[config.mk]
export PLATFORM = asap7
export DESIGN_NAME = fetch_unit
export DESIGN_NICKNAME = d
export VERILOG_FILES = /design/src/rtl/fetch_unit.sv
export SDC_FILE = /design/constraint.sdc
export NUM_CORES = 1
export LEC_CHECK = 0
export ABC_AREA = 1
export CORE_UTILIZATION = 40
export CORNER = TC
export DETAILED_ROUTE_END_ITERATION = 10
export DONT_BUFFER_PORTS = 1
export HOLD_SLACK_MARGIN = 12.0
export SLEW_MARGIN = 5
export SYNTH_ARGS = -nofsm -noshare
export SYNTH_HDL_FRONTEND = slang
export SYNTH_SLANG_ARGS = --single-unit
[constraint.sdc]
# times in ps, capacitances in fF
create_clock -name clk -period 270 [get_ports clk]
set_clock_uncertainty 15 [all_clocks]
set_input_delay 54 -clock clk [delete_from_list [all_inputs] [get_ports clk]]
set_output_delay 54 -clock clk [all_outputs]
set_load 1 [all_outputs]
[src/rtl/fetch_unit.sv]
// Instruction fetch: owns the PC, captures same-cycle RAM data into a prefetch queue, one-cycle head latency.
// Decode backpressure fills the queue, then fetch stalls with the PC held; redirect flushes all but a head popped that cycle.
module fetch_unit #(
  parameter int          PC_W     = 8,
  parameter int          INSTR_W  = 32,
  parameter int          QDEPTH   = 4,
  parameter int unsigned RESET_PC = 0
) (
  input  logic                       clk,
  input  logic                       rst_n,
  input  logic                       fetch_en,
  output logic [PC_W-1:0]            pc_addr,
  input  logic [INSTR_W-1:0]         fetch_instr_in,
  input  logic                       redirect_valid,
  input  logic [PC_W-1:0]            redirect_pc,
  output logic                       instr_valid,
  output logic [INSTR_W-1:0]         instr_out,
  output logic [PC_W-1:0]            instr_pc,
  input  logic                       instr_ready,
  output logic [$clog2(QDEPTH):0]    q_count
);

  localparam int PTR_W = $clog2(QDEPTH);
  localparam int CNT_W = PTR_W + 1;

  logic [PC_W-1:0]    pc_q, pc_d;
  logic [PTR_W-1:0]   rd_ptr_q, rd_ptr_d;
  logic [PTR_W-1:0]   wr_ptr_q, wr_ptr_d;
  logic [CNT_W-1:0]   cnt_q, cnt_d;

  logic [INSTR_W-1:0] instr_mem_q [QDEPTH];
  logic [PC_W-1:0]    pc_mem_q    [QDEPTH];

  logic head_vld;
  logic pop;
  logic push;
  logic not_full;

  assign head_vld = (cnt_q != '0);
  assign not_full = (cnt_q < CNT_W'(QDEPTH));
  assign pop      = head_vld & instr_ready;
  // A full queue can still accept a fetch when the head leaves in the same cycle.
  assign push     = fetch_en & ~redirect_valid & (not_full | pop);

  always_comb begin
    pc_d     = pc_q;
    rd_ptr_d = rd_ptr_q;
    wr_ptr_d = wr_ptr_q;
    cnt_d    = cnt_q;
    if (redirect_valid) begin
      // Flush: the head popped this cycle is already consumed by decode.
      pc_d     = redirect_pc;
      rd_ptr_d = '0;
      wr_ptr_d = '0;
      cnt_d    = '0;
    end else begin
      if (push) begin
        pc_d     = pc_q + 1'b1;
        wr_ptr_d = wr_ptr_q + 1'b1;
      end
      if (pop) begin
        rd_ptr_d = rd_ptr_q + 1'b1;
      end
      if (push && !pop) begin
        cnt_d = cnt_q + 1'b1;
      end else if (pop && !push) begin
        cnt_d = cnt_q - 1'b1;
      end
    end
  end

  always_ff @(posedge clk or negedge rst_n) begin
    if (!rst_n) begin
      pc_q     <= PC_W'(RESET_PC);
      rd_ptr_q <= '0;
      wr_ptr_q <= '0;
      cnt_q    <= '0;
    end else begin
      pc_q     <= pc_d;
      rd_ptr_q <= rd_ptr_d;
      wr_ptr_q <= wr_ptr_d;
      cnt_q    <= cnt_d;
    end
  end

  // Storage needs no reset; occupancy alone decides what is visible.
  always_ff @(posedge clk) begin
    if (push) begin
      instr_mem_q[wr_ptr_q] <= fetch_instr_in;
      pc_mem_q[wr_ptr_q]    <= pc_q;
    end
  end

  assign pc_addr     = pc_q;
  assign q_count     = cnt_q;
  assign instr_valid = head_vld;
  assign instr_out   = head_vld ? instr_mem_q[rd_ptr_q] : '0;
  assign instr_pc    = head_vld ? pc_mem_q[rd_ptr_q]    : '0;

endmodule
==> results of run 1 <==
## critical path, stage by stage (launching register included)
cell and delay (ps):
DFFASRHQNx1_ASAP7_75t_R 69, BUFx10_ASAP7_75t_R 40, AO21x1_ASAP7_75t_R 32, AO21x1_ASAP7_75t_R 26, AOI21x1_ASAP7_75t_R 15
## synthesized netlist by cell type
master,number,area [sq um]
OAI21x1_ASAP7_75t_R,8,0.933
INVx3_ASAP7_75t_R,1,0.0729
XOR2x2_ASAP7_75t_R,4,0.642
NAND2x1_ASAP7_75t_R,9,0.787
NAND3x1_ASAP7_75t_R,1,0.160
BUFx12f_ASAP7_75t_R,16,4.20
NAND2x2_ASAP7_75t_R,1,0.146
AO32x1_ASAP7_75t_R,1,0.117
TIEHIx1_ASAP7_75t_R,1,0.0437
BUFx3_ASAP7_75t_R,16,1.40
AO21x1_ASAP7_75t_R,329,28.8
AOI22x1_ASAP7_75t_R,2,0.292
AND3x1_ASAP7_75t_R,7,0.612
OA21x2_ASAP7_75t_R,3,0.306
NOR2x1_ASAP7_75t_R,169,14.8
AOI21x1_ASAP7_75t_R,41,4.78
AND2x2_ASAP7_75t_R,4,0.350
INVx2_ASAP7_75t_R,1,0.0583
INVx1_ASAP7_75t_R,21,0.919
BUFx2_ASAP7_75t_R,31,2.26
OA221x2_ASAP7_75t_R,1,0.233
MAJx2_ASAP7_75t_R,1,0.131
NOR2x2_ASAP7_75t_R,1,0.146
DFFHQNx1_ASAP7_75t_R,160,46.7
OA211x2_ASAP7_75t_R,1,0.117
OR2x2_ASAP7_75t_R,2,0.175
NOR3x1_ASAP7_75t_R,2,0.321
BUFx6f_ASAP7_75t_R,4,0.583
DFFASRHQNx1_ASAP7_75t_R,15,5.69
AO22x1_ASAP7_75t_R,4,0.525
## power by group through the flow
stage / sequential (mW) / combinational (mW) / clock, mW
2_1_floorplan: 1.56 / 1.14 / 0
3_3_place_gp: 1.57 / 1.26 / 0
3_5_place_dp: 1.57 / 1.26 / 0
4_1_cts: 1.55 / 1.43 / 0.829
5_1_grt: 1.59 / 1.63 / 0.850
6_report: 1.58 / 1.55 / 0.820
## registers in the layout (all words and copies together) (netlist names)
register and count:
pc_addr 8, rd_ptr_q 2, pc_mem_q 32, wr_ptr_q 2, q_count 3, instr_mem_q 128
## placed cells by master (no fill, tap or decap), types with 4 or more instances in the layout
| cell | instances |
|---|---|
| AO21x1_ASAP7_75t_R | 329 |
| BUFx2_ASAP7_75t_R | 169 |
| DFFHQNx1_ASAP7_75t_R | 160 |
| NOR2x1_ASAP7_75t_R | 119 |
| NOR2x2_ASAP7_75t_R | 51 |
| AOI21x1_ASAP7_75t_R | 41 |
| BUFx12f_ASAP7_75t_R | 31 |
| BUFx6f_ASAP7_75t_R | 24 |
| BUFx10_ASAP7_75t_R | 21 |
| BUFx3_ASAP7_75t_R | 18 |
| DFFASRHQNx1_ASAP7_75t_R | 15 |
| TIEHIx1_ASAP7_75t_R | 15 |
| INVx1_ASAP7_75t_R | 13 |
| NAND2x1_ASAP7_75t_R | 9 |
| OAI21x1_ASAP7_75t_R | 8 |
| BUFx24_ASAP7_75t_R | 8 |
| BUFx16f_ASAP7_75t_R | 7 |
| INVx2_ASAP7_75t_R | 6 |
| INVx3_ASAP7_75t_R | 5 |
| INVx5_ASAP7_75t_R | 4 |
| AND3x4_ASAP7_75t_R | 4 |
| XOR2x2_ASAP7_75t_R | 4 |
| AND2x2_ASAP7_75t_R | 4 |
| BUFx4_ASAP7_75t_R | 4 |
| BUFx4f_ASAP7_75t_R | 4 |
## per-layer routing
layer	routed length, um	share of wire, %	vias to the layer above	track usage [%]
M2	1150	40	4728	18.7
M4	271	9.5	70	3.18
M5	69	2.4	0	2.20
M7	0	0	-	0
M6	0	0	0	0
M1	-	-	3340	-
M3	1370	48	459	15.8
## per-stage QoR
stage | setup slack [ps] | hold slack (ps) | util, % | instances
2_1_floorplan | 9.67 | 17.8 | - | 871
3_3_place_gp | 6.84 | 18.2 | 40.9 | 959
3_5_place_dp | 4.74 | 18.1 | 40.9 | 959
4_1_cts | -75.9 | 13.6 | 48.7 | 1170
5_1_grt | -98.0 | 13.1 | 53.6 | 1220
6_report | -82.6 | 17.4 | 53.6 | 1220
## final cells by class
cell class / instances / area [sq um]
Inverter: 23 / 1.31
Fill cell: 1354 / 132
Clock inverter: 6 / 0.525
Sequential cell: 175 / 52.3
Tie cell: 15 / 0.656
Clock buffer: 26 / 6.37
Tap cell: 124 / 3.62
Timing Repair Buffer: 260 / 30.1
Multi-Input combinational cell: 591 / 57.7
## how the worst min path moves through the flow
| stage | from | end | slack (ps) |
|---|---|---|---|
| after floorplan | rst_n | pc_addr[0] | 18 |
| after global placement | rst_n | pc_addr[2] | 18 |
| after detailed placement | rst_n | pc_addr[1] | 18 |
| after CTS | fetch_instr_in[7] | instr_mem_q[1][7] | 14 |
| after global routing | redirect_valid | q_count[1] | 13 |
| final | fetch_instr_in[0] | instr_mem_q[2][0] | 17 |
## cells by family (layout without fill, tap and decap cells)
kind of cell / count (synthesis) / in the layout
buf+inv: 90 / 315
flops: 175 / 175
simple gates: 196 / 196
other cells: 1 / 15
fa+ha+maj: 1 / 1
compound gates: 390 / 390
xor+xnor: 4 / 4
## timing repair
item                                   in CTS  in global routing
pin swaps                                   7                 58
cloned                                      4                 30
endpoints found under the hold margin     158                  7
hold buffers                              166                  3
gates resized for setup                    51                132
setup buffers                               9                 19
setup endpoints to repair                  47                210
==> results summary, run 1 <==
The total number of vias is 8,597. The synthesized instance count came out at 857. The full die area is 363 sq um. The worst setup path is captured at an output pin. STA classifies the critical path startpoint as a flop. The global-route wire length before repair came out at approximately 3800 um.

The die width is ~19 um. The distinct cell type count after synthesis came out at 30. TritonCTS created 17 clock buffers.

The area growth from synthesis to layout is 31.3%. Setup repair after global routing could not meet its margin everywhere. The startpoint of the worst-slack reg-to-reg timing path is q_count[2].

Net switching is a little under a third of the power. Cell internal power was estimated by the tool at roughly 2.7 mW. In the finished design, the share of the clock period the worst path needs comes to 131%. The number of vias per cell after detailed routing is approximately 7.0. The number of standard-cell rows in the floorplan came out at a little over 60. CTS placed an instance of BUFx4_ASAP7_75t_R at the clock tree root.

The insertion delay to the later sink of the worst-skew pair came out at ~87 ps. Measured in cells, the most critical reg-to-reg path has a length of 8. The first detailed-routing pass took 4 iterations. In this run the worst hold path is classified as in -> reg. After synthesis the netlist holds a flip-flop and latch count of between 150 and 200. Summed over all layers, the routed wires come to between 2000 and 3000 um. For the pin with the worst max-slew slack, the measured transition is between 70 and 80 ps. Power spread over the standard cell area amounts to 25,900 nW/um^2. Detailed placement finished with a half-perimeter wire length of about 1400 um. The number of stages on the worst hold path is 4. The number of I/O port buffers came out at 0. The setup path with the least slack is of type reg -> out. In the final timing run, aggregate negative setup slack is -3465 ps. The starting density of the core came out at between 40% and 50%.

Summing the areas of all compound-gate instances in the mapped netlist gives between 30% and 40% of the synthesized area. Averaged over all synthesized cells, the footprint is 0.136 sq um. Of the total synthesized cell area, the portion taken by XOR and XNOR cells is 0.552%. The post-route cell area came out at 153 sq um. The arrival time at the worst endpoint came out at roughly 280 ps. The final critical delay including setup and external delays came out at 353 ps.

The post-route netlist has around a third of its cells at a drive strength greater than 1. The clock share of power came out at 20.7%. The area of placed instances came out at 117 sq um. The clock tree from TritonCTS is done. The max-capacitance violation count is 0. The detail route stage leaves a number of antenna-violating nets equal to 0. The initial DRC count came out at 146. Headroom to the max-slew limit came out at between 70% and 80%. 0 antenna diodes ended up in the layout. The per-cell routed wire length came out at approximately 2.3 um.

The total area inside the core boundary comes to 285 sq um. The clock slew at the register clock pins of the worst setup and hold paths is about 17 ps. The launching instance or port of the critical path is rd_ptr_q[1]. The adder-cell share of the synthesized area is less than 1%. The power share of the combinational group is between 30% and 40%. The via count of the first global-routing pass came to about 7,600. The number of buffers between clock root and the deepest sink came out at 2. The worst register-to-register path ends at instr_mem_q[1][3]. The net count of the finished layout came out at ~1,100. The setup slack after layout came out at -82.6 ps.

The clock sink count is around 180. Setup violations remaining at the end of the flow were counted as just under 100. For this run, design rule violations remaining after detail routing come to 0.

The overflow left after global routing came out at 0. The largest net degree at the start of global routing is 51. By area, the combinational part of the netlist is dominated by compound AO/OA/AOI/OAI gates. The count of pins on the block boundary came out at a little under 100. The checks that failed: negative setup slack. Static timing analysis puts the maximum clock frequency at 2840 MHz. The run finished, with violations left. Summing every instance area after synthesis gives approximately 120 sq um.

In this run the worst setup path terminates at instr_out[18]. The reg2reg setup slack came out at -12 ps. The static power due to leakage is between 100 and 150 nW. The number of synthesis warnings came out at 1.

The congestion estimate from routability-driven global placement came to 0.524. Sequential cells account for approximately 40% of the total power. The final number of hold-violating endpoints came out at 0. The endpoint required time on the critical path is between 200 and 250 ps. The total routing usage reported by global routing came out at slightly above 8%. The switching power total is 1.25 mW. The floorplan die height came out at 19.0 um. The worst voltage drop across the vdd grid came out at 0.00850 V.

Summing the areas of all and, or, nand and nor instances in the mapped netlist gives between 10% and 20% of the synthesized area. The H-tree was split into 4 levels. The sequential element share of the synthesized area came out at a little under half. Of all nets on the critical path, the largest fanout is just over 40.

The post-route total power came out at between 3 and 4 mW. The final number of max-transition violations came to 0.
Note: power is estimated with default switching activity, not from simulation.
==> inputs of run 2 (changes only) <==
--- a/config.mk
+++ b/config.mk
@@ -12,4 +12,6 @@
 export DONT_BUFFER_PORTS = 1
 export HOLD_SLACK_MARGIN = 12.0
+export PLACE_DENSITY_LB_ADDON = 0.1
+export RECOVER_POWER = 25
 export SLEW_MARGIN = 5
 export SYNTH_ARGS = -nofsm -noshare
--- a/constraint.sdc
+++ b/constraint.sdc
@@ -4,3 +4,3 @@
 set_input_delay 54 -clock clk [delete_from_list [all_inputs] [get_ports clk]]
 set_output_delay 54 -clock clk [all_outputs]
-set_load 1 [all_outputs]
+set_load 10 [all_outputs]
==> run 2 against run 1 <==
Compared with the run above:
- the flow still finishes with violations (negative setup slack)
- hold slack worse by 1.0 ps
- setup slack worse by 21 ps
- register-to-register slack worse by 5 ps
- fmax is 5.7% lower
- via count is 6.0% higher
- final cell count is 5.2% higher
- die area stayed put
- combinational power is 58% higher
- largest cell class unchanged
- largest power group is now combinational cells
- highest routed layer unchanged
==> results summary, run 2 (same netlist as run 1, synthesis figures left out) <==
The power share of the combinational group is 51.5% (+12 points). The filler cell count came out at 1,397 (+3.2%). The number of I/O port buffers came out at 0 (unchanged). The clock slew at the register clock pins of the worst setup and hold paths is 17 ps (about the same). The via count of the first global-routing pass is 8,269 (+9.0%). The insertion delay to the later sink of the worst-skew pair came out at 87 ps (about the same). The HPWL after detailed placement is 1630 um (+16%).

The final number of hold-violating endpoints came out at 0 (unchanged). The worst hold slack across all endpoints is 16.4 ps (-0.997 ps). The number of buffers and inverters on the critical path came to 2 (+1). The setup slack after layout is -104 ps (-21.1 ps).

The switching power total came out at 1.86 mW (+49%). The arrival time at the worst endpoint came out at 305 ps (+21 ps). The worst voltage drop across the vdd grid is 0.0108 V (+28%). The number of clock buffers inserted by TritonCTS came to 17 (unchanged). STA classifies the critical path endpoint as an output pin.

The total routing usage reported by global routing is 9.00% (+0.85 points). The fraction of power spent switching nets is 39.2% (+7.6 points). The area of placed instances came out at 125 sq um (+7.2%). The final antenna-violating net count is 0 (unchanged). The max-capacitance violation count came to 0 (unchanged). The overflow left after global routing is 0 (unchanged). The number of antenna cells inserted is 0 (unchanged). The highest net fanout along the worst path was 25 (-39%). The clock sink count is 175 (unchanged). The total number of vias is 9,113 (+6.0%).

The number of flip-flops under the largest register name is 128 (unchanged). The first-pass iteration count of the detailed router is 3 (-1). The number of buffers between clock root and the deepest sink came out at 2 (unchanged). The max-slew headroom at the worst pin was 75.1% (-0.26 points). The highest achievable clock rate is 2680 MHz (-5.7%). Leaving out fill and tap cells, the most frequent cell in the layout is AO21x1_ASAP7_75t_R. The final number of setup-violating endpoints is 180 (+84%). The final reports fail on negative setup slack. The clock share of power came out at 14.8% (-5.9 points). The class of the worst hold path is in -> reg. The count of pins on the block boundary came out at 97 (unchanged). The floorplan die height came out at 19.0 um (unchanged). The fraction of the cycle the final worst path needs came out at 138% (+7.8 points).

STA classifies the critical path startpoint as a flop. The net count of the finished layout came out at 1,191 (+5.6%). The global-route wire length before repair came out at 4170 um (+10%). The routability congestion estimate came out at 0.515 (-1.7%). The post-route cell area came out at 161 sq um (+5.4%). The power share of the sequential group came out at 33.6% (-6.4 points). Setup repair after global routing could not meet its margin everywhere. The ratio of cells with drive above 1 in the final layout is 39.7% (+5.5 points). The internal cell power is 2.89 mW (+7.0%).

The cell type of the slowest stage on the worst timing path is DFFASRHQNx1_ASAP7_75t_R. The endpoint required time on the critical path is 201 ps (about the same). The largest net degree at the start of global routing is 47 (-7.8%). TritonCTS built the clock tree. The core box area is 285 sq um (unchanged).

The number of standard-cell rows in the floorplan is 62 (unchanged). The measured slew at the worst slew-check pin came to 79.6 ps (+0.827 ps). The layout overhead on the synthesized area is 38.4%. The final core utilization is 56.5% (+2.9 points). The kind of cell with the highest combined delay along the critical path is flip-flops. In this run the clock root is driven by a BUFx4_ASAP7_75t_R.

The die width came out at 19.0 um (unchanged). The depth of the CTS H-tree came out at 4 (unchanged). The largest register by flop count is instr_mem_q.

The starting density of the core came out at 40.8% (unchanged). Traced cell by cell, the critical path runs through BUFx6f, AO21x1, AO21x1, AOI21x1, BUFx6f. The power density over the cells came out at 29,600 nW/um^2 (+14%). The number of vias per cell after detailed routing is 7.10 (+0.80%). The flow ran to the end, but the final reports show violations. The per-cell routed wire length came out at 2.40 um (+2.8%). The final critical delay including setup and external delays came to 374 ps (+21.1 ps). The worst setup path is of the reg -> out kind.

The library cells used most frequently in the layout, excluding fill and tap cells, are AO21x1_ASAP7_75t_R (329), BUFx2_ASAP7_75t_R (169), DFFHQNx1_ASAP7_75t_R (160), NOR2x1_ASAP7_75t_R (99), BUFx6f_ASAP7_75t_R (73). The largest stage delay on the critical path came out at 74 ps (+5 ps). The DRC violation count after routing is 0 (unchanged).

The static power due to leakage is 163 nW (+8.5%). The full die area came out at 363 sq um (unchanged). The initial DRC count was 178 (+22%). The post-detailed-routing wire length is 3080 um (+8.1%).

The final number of max-transition violations is 0 (unchanged).
[run 2: cell types whose count changed in the layout (fill, tap and decap cells not counted), sizes merged]
cell     before  now
BUF         286  345
INV          29   31
AND3          7    8
CKINVDC       0    1
[run 2: stage by stage]
stage	setup WS (ps)	setup TNS (ps)	power [mW]	cells
after global routing	-118	-6618	4.89	1283
after CTS	-106	-4301	4.60	1241
after detailed placement	-21.5	-724	3.75	1023
after floorplan	-23.0	-929	3.23	871
final	-104	-5126	4.76	1283
after global placement	-18.5	-660	3.73	1023
[run 2: final cells by class]
type / instances / area (sq um) / share of cell area, %
multi-input cells: 592 / 59.2 / 36.8
flip-flops and latches: 175 / 52.3 / 32.6
repair buffers: 321 / 37.6 / 23.4
clock buffers: 24 / 5.02 / 3.12
well taps: 124 / 3.62 / 2.25
inverters: 23 / 1.31 / 0.816
clock inverters: 8 / 0.962 / 0.598
tie cells: 15 / 0.656 / 0.408
repair inverters: 1 / 0.0875 / 0.0544
[run 2: timing repair]
action / in CTS / in global routing
hold buffers: 163 / 4
setup buffers: 14 / 12
pin swaps: 9 / 16
hold endpoints to repair: 158 / 9
gates resized for setup: 63 / 171
setup endpoints to repair: 70 / 191
gates cloned: 9 / 27
[run 2: worst register-to-register path, delay by kind of cell, from the launching register on]
kind	cells	stage delay (ps)
buffers and inverters	3	85
AOI/OAI and AO/OA	1	16
and+or+nand+nor	4	87
DFF	1	70
[run 2: final timing paths]
check,slack [ps],start,cells past startpoint,end
min,16,fetch_instr_in[1],4,instr_mem_q[2][1]
max in group asynchronous,187,rst_n,5,rd_ptr_q[1]
max reg2reg,-17,q_count[2],8,instr_mem_q[3][20]
min reg2reg,55,instr_mem_q[2][1],2,instr_mem_q[2][1]
max,-104,rd_ptr_q[1],5,instr_pc[4]
min in group asynchronous,18,rst_n,5,pc_addr[3]
[run 2: power groups by stage]
| stage | clock network, mW | logic (mW) | registers [mW] |
|---|---|---|---|
| detailed placement | 0 | 2.17 | 1.58 |
| global route | 0.733 | 2.54 | 1.62 |
| floorplan | 0 | 1.67 | 1.56 |
| CTS | 0.711 | 2.33 | 1.56 |
| global placement | 0 | 2.15 | 1.58 |
| finish | 0.706 | 2.45 | 1.60 |
[run 2: layer usage]
metal	vias up	global-route usage, %	wire length (um)
M2	5005	20.1	1170
M1	3468	-	-
M7	-	0	0
M4	73	2.84	281
M5	0	1.79	79
M3	567	18.9	1560
M6	0	0	0
==> inputs of run 3 (changes only) <==
Settings changed: PLACE_DENSITY set to 0.58, PLACE_DENSITY_LB_ADDON 0.1 to not set.
==> run 3 against run 2 <==
Compared with the run above:
- the run still ends with negative setup slack unresolved
- final cell count increased by 2.4%
- sequential share of layout area fell by 1.3 points
- critical path depth unchanged
- sequential cell count unchanged
- setup slack got worse by 12 ps
- wire length decreased by 1.8%
- die area unchanged
- clock power is 12% higher
- critical path type unchanged
- highest routed layer unchanged
==> results summary, run 3 (same netlist as run 1, synthesis figures left out) <==
The run finished, with violations left. The checks that failed: negative setup slack. The final number of hold-violating endpoints is 0 (unchanged). The fraction of the cycle the final worst path needs is 143% (+4.5 points).

The number of flip-flops under the largest register name came to 128 (unchanged). The endpoint of the worst-slack reg-to-reg timing path is instr_mem_q[1][16]. The die width is 19.0 um (unchanged). The routability congestion estimate came to 0.530 (+2.8%). The worst hold path terminates at instr_mem_q[3][9]. The insertion delay to the later sink of the worst-skew pair came out at 88 ps (about the same).

The arrival time at the worst endpoint came out at 317 ps (+12 ps). The number of antenna cells inserted is 0 (unchanged). The per-cell routed wire length is 2.31 um (-4.1%). The final core utilization came to 58.8% (+2.3 points).

The final critical delay including setup and external delays is 386 ps (+12.1 ps). Leaving out fill and tap cells, the most frequent cells in the layout are AO21x1_ASAP7_75t_R (329), BUFx2_ASAP7_75t_R (169), DFFHQNx1_ASAP7_75t_R (160), NOR2x2_ASAP7_75t_R (101), BUFx6f_ASAP7_75t_R (89). The max-capacitance violation count is 0 (unchanged). The library cell used most frequently in the layout, excluding fill and tap cells, is AO21x1_ASAP7_75t_R. The static power due to leakage came out at 174 nW (+6.8%). The path class of the tightest hold or removal check is in -> reg.

The post-detailed-routing wire length is 3030 um (-1.8%). The setup slack after layout came out at -116 ps (-12.1 ps). The cell count of the worst reg-to-reg path came to 8 (unchanged).

The highest net fanout along the worst path came to 41 (+64%). The startpoint of the worst-slack reg-to-reg timing path is q_count[2]. The clock slew at the register clock pins of the worst setup and hold paths was 20 ps (+2 ps). The final number of max-transition violations came out at 0 (unchanged). The endpoint kind of the worst setup timing path is an output pin. The number of clock buffers inserted by TritonCTS is 17 (unchanged). The total routing usage reported by global routing is 9.57% (+0.57 points). Clock tree synthesis selected as its root buffer the cell BUFx4_ASAP7_75t_R. The power density over the cells came out at 29,100 nW/um^2 (-1.7%). The summed negative setup slack over all endpoints is -7345 ps (-2220 ps). The number of stages on the worst hold path is 4 (unchanged). The core box area came out at 285 sq um (unchanged). The global-route wire length before repair was 4370 um (+4.8%).

The overflow left after global routing is 0 (unchanged). The critical path is of the reg -> out type. The post-route cell area came out at 167 sq um (+4.1%).

The layout overhead on the synthesized area came out at 44.0%. The largest net degree at the start of global routing is 42 (-11%). The initial DRC count is 157 (-12%). The DRC violation count after routing is 0 (unchanged). The measured slew at the worst slew-check pin was 86.2 ps (+6.57 ps). The depth of the CTS H-tree was 4 (unchanged). The endpoint required time on the critical path is 201 ps (about the same). In this run the most critical hold path is launched from fetch_instr_in[9].

The starting density of the core is 40.8% (unchanged). The highest achievable clock rate is 2590 MHz (-3.1%). The number of vias per cell after detailed routing came out at 6.89 (-3.0%).

The via count of the first global-routing pass came out at 8,361 (+1.1%). The full die area is 363 sq um (unchanged). The area of placed instances is 125 sq um (-0.28%). The number of buffers between clock root and the deepest sink came to 2 (unchanged). The reg2reg setup slack came to -33 ps (-16 ps). The worst voltage drop across the vdd grid came out at 0.0121 V (+12%). More flip-flops sit in one register than any other, and that register is instr_mem_q. The final number of setup-violating endpoints came out at 207 (+15%). The net count of the finished layout is 1,222 (+2.6%).

The ratio of cells with drive above 1 in the final layout is 44.1% (+4.4 points). The number of cells in the finished layout apart from fillers came out at 1,314 (+2.4%). The first-pass iteration count of the detailed router is 3 (unchanged). The cell count after placement is 1,023 (unchanged). The kind of launch point of the worst setup path is a flop. The number of standard-cell rows in the floorplan is 62 (unchanged).

Setup repair after global routing could not meet its margin everywhere. The number of I/O port buffers is 0 (unchanged). The max-slew headroom at the worst pin is 73.1% (-2.1 points).

The floorplan die height is 19.0 um (unchanged). The filler cell count is 1,395 (-0.14%). The clock tree from TritonCTS is done. The total number of vias came out at 9,050 (-0.69%). The clock sink count is 175 (unchanged). The HPWL after detailed placement was 1440 um (-12%).

The final antenna-violating net count came to 0 (unchanged). The count of pins on the block boundary is 97 (unchanged).
==> run 3: worst max-delay path, cell delays in order, from the launching register on <==
cell and delay, ps:
DFFASRHQNx1_ASAP7_75t_R 70, BUFx10_ASAP7_75t_R 40, AO21x1_ASAP7_75t_R 33, AO21x1_ASAP7_75t_R 25
AOI21x1_ASAP7_75t_R 15, BUFx6f_ASAP7_75t_R 27
==> run 3: worst max-delay path by stage <==
stage | from | endpoint | slack [ps] | cells after the start
after CTS | rd_ptr_q[0] | instr_out[11] | -111 | 6
after global placement | rd_ptr_q[0] | instr_out[20] | -16 | 6
after detailed placement | rd_ptr_q[0] | instr_out[20] | -18 | 6
final | rd_ptr_q[1] | instr_out[23] | -116 | 5
after floorplan | q_count[2] | instr_out[0] | -23 | 4
after global routing | rd_ptr_q[0] | instr_out[11] | -124 | 6
==> run 3: layout make-up <==
class	instances	area [sq um]	area share, %
clock buffers	23	5.63	3.36
clock inverters	9	1.30	0.775
inverters	23	1.37	0.819
multi-input cells	597	62.0	37.0
flip-flops and latches	175	52.3	31.3
well taps	124	3.62	2.16
tie cells	15	0.656	0.392
repair buffers	348	40.5	24.2
==> run 3: power by group <==
| group | switching [mW] | internal, mW |
|---|---|---|
| registers | 0.288 | 1.33 |
| logic | 1.27 | 1.19 |
| clock network | 0.324 | 0.467 |
==> run 3: metrics by stage <==
| step | hold slack [ps] | worst slack (ps) | total power, mW |
|---|---|---|---|
| 2_1_floorplan | 17.8 | -23.0 | 3.23 |
| 3_3_place_gp | 18.4 | -15.8 | 3.74 |
| 3_5_place_dp | 18.2 | -17.6 | 3.74 |
| 4_1_cts | 12.2 | -111 | 4.70 |
| 5_1_grt | 12.2 | -124 | 4.99 |
| 6_report | 15.6 | -116 | 4.87 |
==> run 3: layer usage <==
layer / up-vias / routed length (um) / global-route usage, %
M3: 454 / 1540 / 20.4
M6: 0 / 0 / 0
M4: 65 / 231 / 2.38
M7: - / 0 / 0
M5: 0 / 58 / 1.91
M1: 3539 / - / -
M2: 4992 / 1200 / 21.6
==> run 3: repair_timing <==
item / 4_1_cts / 5_1_grt
endpoints found under the setup margin: 189 / 218
cloned: 29 / 23
hold buffers: 163 / 5
hold endpoints to repair: 158 / 16
gates resized for setup: 133 / 166
setup buffers: 21 / 23
pin swaps: 19 / 48
